[config.mk]
export PLATFORM = ihp-sg13g2
export DESIGN_NAME = upbus_arb
export DESIGN_NICKNAME = d
export VERILOG_FILES = /design/src/rtl/upbus_arb.sv
export SDC_FILE = /design/constraint.sdc
export NUM_CORES = 1
export LEC_CHECK = 0
export BUFFER_PORTS_ARGS = -buffer_cell sg13g2_buf_2
export CORE_MARGIN = 25
export CORE_UTILIZATION = 25
export CTS_CLUSTER_SIZE = 7
export DETAILED_ROUTE_END_ITERATION = 10
export PLACE_DENSITY = 0.47
export SYNTH_ARGS = -nofsm -noshare
export SYNTH_HDL_FRONTEND = slang
export SYNTH_SLANG_ARGS = --single-unit
[constraint.sdc]
create_clock -name clk -period 1.3 [get_ports clk]
set_input_delay 0.13 -clock clk [delete_from_list [all_inputs] [get_ports clk]]
set_output_delay 0.13 -clock clk [all_outputs]
set_load 0.02 [all_outputs]
[src/rtl/upbus_arb.sv]
// upbus_arb: round-robin arbiter sharing one single-beat register bus among NREQ masters.
// Optional upack timeout is compiled in with `define UPBUS_TOUT_EN.
module upbus_arb #(
  parameter int unsigned NREQ = 2,
  parameter int unsigned CPUW = 8,
  parameter int unsigned ADRW = 8,
  parameter int unsigned TOUT = 15
) (
  input  logic                 clk,
  input  logic                 rst_n,
  input  logic [NREQ-1:0]      req,
  input  logic [NREQ-1:0]      rnw,
  input  logic [NREQ*ADRW-1:0] req_adr,
  input  logic [NREQ*CPUW-1:0] req_wdat,
  output logic [NREQ-1:0]      ack,
  output logic [CPUW-1:0]      rdat,
  output logic                 err,
  output logic [NREQ-1:0]      gnt,
  output logic                 upen,
  output logic                 upws,
  output logic                 uprs,
  output logic [ADRW-1:0]      upadr,
  output logic [CPUW-1:0]      updi,
  input  logic [CPUW-1:0]      updo,
  input  logic                 upack
);

  localparam int unsigned IDXW = (NREQ > 1) ? $clog2(NREQ) : 1;
  localparam int unsigned SUMW = IDXW + 1;

  typedef enum logic [1:0] {S_IDLE, S_ACC, S_DONE} state_t;

  state_t            r_state;
  logic [NREQ-1:0]   r_gnt;
  logic [NREQ-1:0]   r_ack;
  logic [IDXW-1:0]   r_last;
  logic [IDXW-1:0]   r_win;
  logic [CPUW-1:0]   r_rdat;
  logic [CPUW-1:0]   r_updi;
  logic [ADRW-1:0]   r_upadr;
  logic              r_upen;
  logic              r_upws;
  logic              r_uprs;

  logic [2*NREQ-1:0] w_req2;
  logic [NREQ-1:0]   w_rot;
  logic [SUMW-1:0]   w_shift;
  logic [SUMW-1:0]   w_sum;
  logic [IDXW-1:0]   w_off;
  logic [IDXW-1:0]   w_win;
  logic              w_rnw;
  logic [ADRW-1:0]   w_adr;
  logic [CPUW-1:0]   w_wdat;
  logic              w_tout;

  // Rotate requests so the index after the last winner sits at bit 0, then take the lowest set bit.
  always_comb begin
    w_req2  = {req, req};
    w_shift = SUMW'(r_last) + SUMW'(1);
    w_rot   = NREQ'(w_req2 >> w_shift);
    w_off   = '0;
    for (int i = int'(NREQ) - 1; i >= 0; i--) begin
      if (w_rot[i]) w_off = IDXW'(i);
    end
    w_sum = w_shift + SUMW'(w_off);
    w_win = (w_sum >= SUMW'(NREQ)) ? IDXW'(w_sum - SUMW'(NREQ)) : IDXW'(w_sum);
  end

  always_comb begin
    w_rnw  = 1'b0;
    w_adr  = '0;
    w_wdat = '0;
    for (int i = 0; i < int'(NREQ); i++) begin
      if (w_win == IDXW'(i)) begin
        w_rnw  = rnw[i];
        w_adr  = req_adr[i*ADRW +: ADRW];
        w_wdat = req_wdat[i*CPUW +: CPUW];
      end
    end
  end

`ifdef UPBUS_TOUT_EN
  localparam int unsigned CNTW = $clog2(TOUT + 1);

  logic [CNTW-1:0] r_cnt;
  logic [CNTW-1:0] w_cnt_nxt;
  logic            r_err;

  assign w_cnt_nxt = r_cnt + CNTW'(1);
  assign w_tout    = (w_cnt_nxt == CNTW'(TOUT));

  // Counts ACC cycles without upack; held at zero outside ACC so it is clear on entry.
  always_ff @(posedge clk or negedge rst_n) begin
    if (!rst_n) begin
      r_cnt <= '0;
      r_err <= 1'b0;
    end else begin
      r_err <= (r_state == S_ACC) && !upack && w_tout;
      if (r_state == S_ACC) r_cnt <= w_cnt_nxt;
      else                  r_cnt <= '0;
    end
  end

  assign err = r_err;
`else
  assign w_tout = 1'b0;
  assign err    = 1'b0;
`endif

  always_ff @(posedge clk or negedge rst_n) begin
    if (!rst_n) begin
      r_state <= S_IDLE;
      r_gnt   <= '0;
      r_ack   <= '0;
      r_rdat  <= '0;
      r_upen  <= 1'b0;
      r_upws  <= 1'b0;
      r_uprs  <= 1'b0;
      r_upadr <= '0;
      r_updi  <= '0;
      r_win   <= '0;
      r_last  <= IDXW'(NREQ - 1);
    end else begin
      r_ack  <= '0;
      r_rdat <= '0;
      case (r_state)
        S_IDLE: begin
          if (|req) begin
            r_gnt   <= NREQ'(1) << w_win;
            r_win   <= w_win;
            r_upadr <= w_adr;
            r_updi  <= w_wdat;
            r_upen  <= 1'b1;
            r_upws  <= !w_rnw;
            r_uprs  <= w_rnw;
            r_state <= S_ACC;
          end
        end
        S_ACC: begin
          // A real upack wins over a timeout landing on the same edge.
          if (upack || w_tout) begin
            r_ack   <= r_gnt;
            r_rdat  <= upack ? (r_uprs ? updo : '0) : '1;
            r_gnt   <= '0;
            r_upen  <= 1'b0;
            r_upws  <= 1'b0;
            r_uprs  <= 1'b0;
            r_upadr <= '0;
            r_updi  <= '0;
            r_last  <= r_win;
            r_state <= S_DONE;
          end
        end
        S_DONE:  r_state <= S_IDLE;
        default: r_state <= S_IDLE;
      endcase
    end
  end

  assign ack   = r_ack;
  assign rdat  = r_rdat;
  assign gnt   = r_gnt;
  assign upen  = r_upen;
  assign upws  = r_upws;
  assign uprs  = r_uprs;
  assign upadr = r_upadr;
  assign updi  = r_updi;

endmodule

# Word level (Yosys, flattened, before mapping)
# Cells that the tools add are included.
dict set report totals {
  in_bits 47
  register_bits 35
  out_inout_bits 32
}
dict set report classes {
  eq_ne 3
  n_reduce_logical 8
  shift 2
  n_lt_le_gt_ge 1
  addsub 3
  n_mux 29
}
# op n
set op_table {}
lappend op_table {{8-bit two-way mux} 8}
lappend op_table {{8-bit case mux with 2 select lines} 2}
lappend op_table {{2-bit two-way mux} 6}
lappend op_table {{1-bit two-way mux} 8}
lappend op_table {{2-bit case mux with 2 select lines} 2}
lappend op_table {{1-bit case mux with 2 select lines} 3}
lappend op_table {{2-bit AND reduction} 3}
lappend op_table {{2-bit inequality test, second input constant} 2}
lappend op_table {{4-bit by 2-bit >> shifter with 2-bit output} 1}
lappend op_table {{3-bit AND reduction} 1}
lappend op_table {{1-bit by 1-bit adder with 2-bit output, second input constant} 1}
lappend op_table {{2-bit by 1-bit adder with 2-bit output} 1}
lappend op_table {{2-bit by 1-bit equality test with 1-bit output, second input constant} 1}
lappend op_table {{2-bit >= comparator, second input constant} 1}
lappend op_table {{2-bit zero test} 1}
lappend op_table {{2-bit nonzero test} 1}
lappend op_table {{2-bit OR reduction} 1}
lappend op_table {{1-bit by 1-bit left shift with 2-bit output, first input constant} 1}
lappend op_table {{1-bit zero test} 1}
lappend op_table {{1-bit subtractor, second input constant} 1}

# Logic depth before layout (Yosys ltp)
dict set report depth {
  depth_word 11
  depth_mapped 6
  mapped_depth_nobuf 4
}

# Least setup slack after synthesis
# Ideal clock, no wire load.
dict set report synth_timing {
  path_type {register -> register}
  from {register r_state[0]}
  to {register r_gnt[0], in the netlist gnt[0]}
  required_time_ns 1.181
  setup_ns 0.119
  arrival_ns 0.717
  path_buffers 2
  path_slack_ns 0.465
  path_stages_with_launch 6
  path_cell_list {dfrbpq_1 > nor3_2 > or3_1 > buf_8 > buf_16 > a21o_1}
}
dict set report synth_between {
  elab_chain_len 3
  word_cells_on_any_way 7
  classes_between {eq/ne (3); mux (1); reduce/logical (3)}
}
# element line
set synth_lines {}
lappend synth_lines {{from (decl)} 33} ;# state_t r_state;
lappend synth_lines {{from (signal assigned)} 112} ;# r_state <= S_IDLE;
lappend synth_lines {{from (signal assigned)} 136} ;# r_state <= S_ACC;
lappend synth_lines {{from (signal assigned)} 151} ;# r_state <= S_DONE;
lappend synth_lines {{2-bit by 1-bit equality test with 1-bit output / 2-bit zero test (equally long branches)} 126} ;# case (r_state)
lappend synth_lines {{2-bit inequality test (no source line) / 2-bit nonzero test (equally long branches)} --}
lappend synth_lines {{3-bit AND reduction (no source line)} --}
lappend synth_lines {{to (signal assigned)} 129} ;# r_gnt <= NREQ'(1) << w_win;
lappend synth_lines {{to (decl)} 34} ;# logic [NREQ-1:0] r_gnt;
# Several ways; a longest one is shown, not always the timed one.
# A chain may end at the register's enable or synchronous reset.

# Final worst setup path
dict set report layout_timing {
  from {register r_state[1]}
  to {register r_updi[1], in the netlist updi[1]}
}
dict set report layout_between {
  elab_chain_len 3
  word_cells_on_any_way 7
  classes_between {eq/ne (3); mux (1); reduce/logical (3)}
}
# element line
set layout_lines {}
lappend layout_lines {{2-bit by 1-bit equality test with 1-bit output / 2-bit zero test (equally long branches)} 126}
lappend layout_lines {{2-bit inequality test (no source line) / 2-bit nonzero test (equally long branches)} --}
lappend layout_lines {{3-bit AND reduction (no source line)} --}
lappend layout_lines {{to (signal assigned)} 132} ;# r_updi <= w_wdat;
lappend layout_lines {{to (decl)} 39} ;# logic [CPUW-1:0] r_updi;
# Several ways; a longest one is shown, not always the timed one.

==> results.yml <==
global_route:
  grt_pass1_wl_um: 9910
  antenna_found_initial: 0
  grt_usage: 0.0392
  grt_pass1_vias: 1331
  overflow: 0
  grt_max_degree: 9
worst_setup_path:
  worstPathRequired_ns: 1.41
  critPathKind: "reg -> reg"
  ff2ff_path_depth: 5
  critPathLaunchType: "flip-flop"
  crit_fanout: 8
  timing.rr.end: "updi[1]"
  crit_end: "updi[1]"
  r2r_setup_slack_ns: 0.25
  crit_start: "r_state[1]"
  cp.arrival_ns: 1.16
  cp-end-kind: "flip-flop"
  reg2reg_from: "r_state[1]"
floorplan:
  die-area_um2: 23900
  fp-row-count: 27
  die_x_um: 155
  start_util: 0.258
  die_h_um: 155
  boundaryPins: 79
  design.core.area_um2: 10600
  taps: 0
timing:
  rsz0062_at_grt: "false"
  max_freq_mhz: 949
  finalSetupViolCount: 0
  slew_violations: 0
  finalSetupTns_ns: 0
  period_share: 0.811
  hold_violations: 0
  tightest_slew_ns: 0.260
  drv_fanout: 0
  setup_slack_ns: 0.246
  slew_headroom: 0.896
  skew_ns: 0.00378
  period_needed_ns: 1.05
routing:
  drtPass1Iterations: 3
  drt-vias-per-instance: 5.15
  drt.antenna.violating_nets: 0
  vias: 1174
  wl_per_cell_um: 29.7
  drc: 0
  drt-initial-drc-count: 26
  wirelength_um: 6770
place:
  io_buffers: 77
  gp_congestion: 0.560
  dp_hpwl_um: 5520
  place_ws_ns: 0.228
  place_inst: 214
logic_synthesis:
  synth-compound-area-share: 0.0880
  syn_nets: 181
  synth_mux_area_frac: 0
  synth_comb_area_leader: "simple AND/OR/NAND/NOR gates"
  synth_area_um2: 2730
  ys_warn_count: 1
  synthSimpleGateAreaFrac: 0.206
  syn_avg_cell_area_um2: 20.4
  synth_xor_area_frac: 0
  syn_inst: 134
  synth.ff_latch_count: 35
  synth.distinct_cells: 20
  yosysSeqAreaShare: 0.627
cells_and_area:
  fillerInstances: 712
  multi_input_area_um2: 806
  finalNetCount: 272
  layout-drive-gt1-share: 0.395
  area_growth_pct: 26.7
  final_cells: 228
  layout_commonest_cell: "buf_2"
  final_cell_mix: "buf_2, nand2_1, dfrbpq_1"
  seq_area_um2: 1710
  antenna_cells: 0
power:
  finalPower_mw: 3.28
  switchingPower_uw: 811
  power_frac_clock: 0.160
  leakagePower_nw: 460
  pwr-share-seq: 0.608
  ir_drop_v: 0.0175
  p_sw_frac: 0.247
  internal_power_mw: 2.47
  pwr_density_cell_nw_per_um2: 947
  pwr-share-comb: 0.232
cts:
  clock_sinks: 35
  cts_resized: 0
  htreeDepth: 3
  cts_root_buf: "buf_4"
  cts.reportedPaths.clkPinSlew_ns: 0.04
  cts_setup_buffers: 0
  worstSkewPairLatency_ns: 0.22
  cts_tree: "done"
  cts_buffers: 9
  clockBufferDepth: 2
  hold_buffers: 0
run_status:
  status: "complete, no violations"
min_path:
  hold_path.class: "in -> reg"
job:
  maxCapViolations: 0
==> routing by layer <==
metal   part of all wire  wire [µm]  global-route usage
Metal5                 0          0                   0
Metal4           0.00015          1                   0
Metal3              0.48       3250              0.0700
Metal2              0.52       3510              0.0886
==> power by group through the flow <==
stage | Clock [mW] | Combinational (mW) | Sequential [mW]
after global routing | 0.591 | 0.843 | 2.03
after floorplan | 0 | 0.362 | 2.15
final | 0.524 | 0.760 | 1.99
after global placement | 0 | 0.778 | 2.02
after detailed placement | 0 | 0.783 | 2.01
after CTS | 0.547 | 0.781 | 2.00
==> metrics by stage <==
step / hold slack (ns) / cell area (µm²) / utilization
finish: 0.0530 / 3460 / 0.327
global route: 0.0296 / 3460 / 0.327
CTS: 0.0377 / 3460 / 0.327
detailed placement: 0.258 / 3310 / 0.312
global placement: 0.258 / 3310 / 0.312
floorplan: 0.217 / 2730 / -
==> critical path, cell delays in order, from the launching register on <==
cell and delay, ns:
dfrbpq_1 0.23, nor2_2 0.10, and3_1 0.26, buf_1 0.20, a22oi_1 0.11, nand2_1 0.04
==> cells by family (layout without fill, tap and decap cells) <==
family,after synthesis,after routing
simple gates,68,68
flops,35,35
compound gates,22,22
buf+inv,8,102
other cells,1,1
==> worst min-delay path by stage <==
stage	start	end	slack [ns]	cells past startpoint
after floorplan	updo[0]	rdat[0]	0.22	1
after global placement	r_win	r_last	0.26	1
after detailed placement	r_win	r_last	0.26	1
after CTS	updo[5]	rdat[5]	0.04	2
after global routing	updo[2]	rdat[2]	0.03	2
final	updo[5]	rdat[5]	0.05	2
==> cell usage after synthesis <==
cell type / instances / share of area
dfrbpq_1: 35 / 0.63
buf_1: 1 / 0.0027
or2_1: 1 / 0.0033
and3_1: 3 / 0.014
nor2_1: 5 / 0.013
or3_1: 1 / 0.0046
tielo: 1 / 0.0027
buf_4: 1 / 0.0053
buf_16: 2 / 0.033
a21o_1: 3 / 0.014
nor2b_1: 1 / 0.0033
nor2_2: 2 / 0.0080
a21oi_1: 2 / 0.0066
and2_1: 12 / 0.040
a22oi_1: 17 / 0.067
nor3_2: 1 / 0.0060
buf_8: 4 / 0.035
nand2_2: 1 / 0.0040
nand2b_1: 2 / 0.0066
nand2_1: 39 / 0.10
==> flip-flops by register name, summed over array words and instances (netlist names) <==
name	flops
upws	1
updi	8
gnt	2
rdat	8
r_win	1
r_state	2
r_last	1
ack	2
upen	1
upadr	8
uprs	1
==> area by class of cell <==
type,count,area share
sequential,35,0.495
multi-input combinational,90,0.233
timing repair buffer,88,0.225
clock buffer,9,0.0377
clock inverter,5,0.00786
tie,1,0.00210
Power figures use the tool's default switching activity.
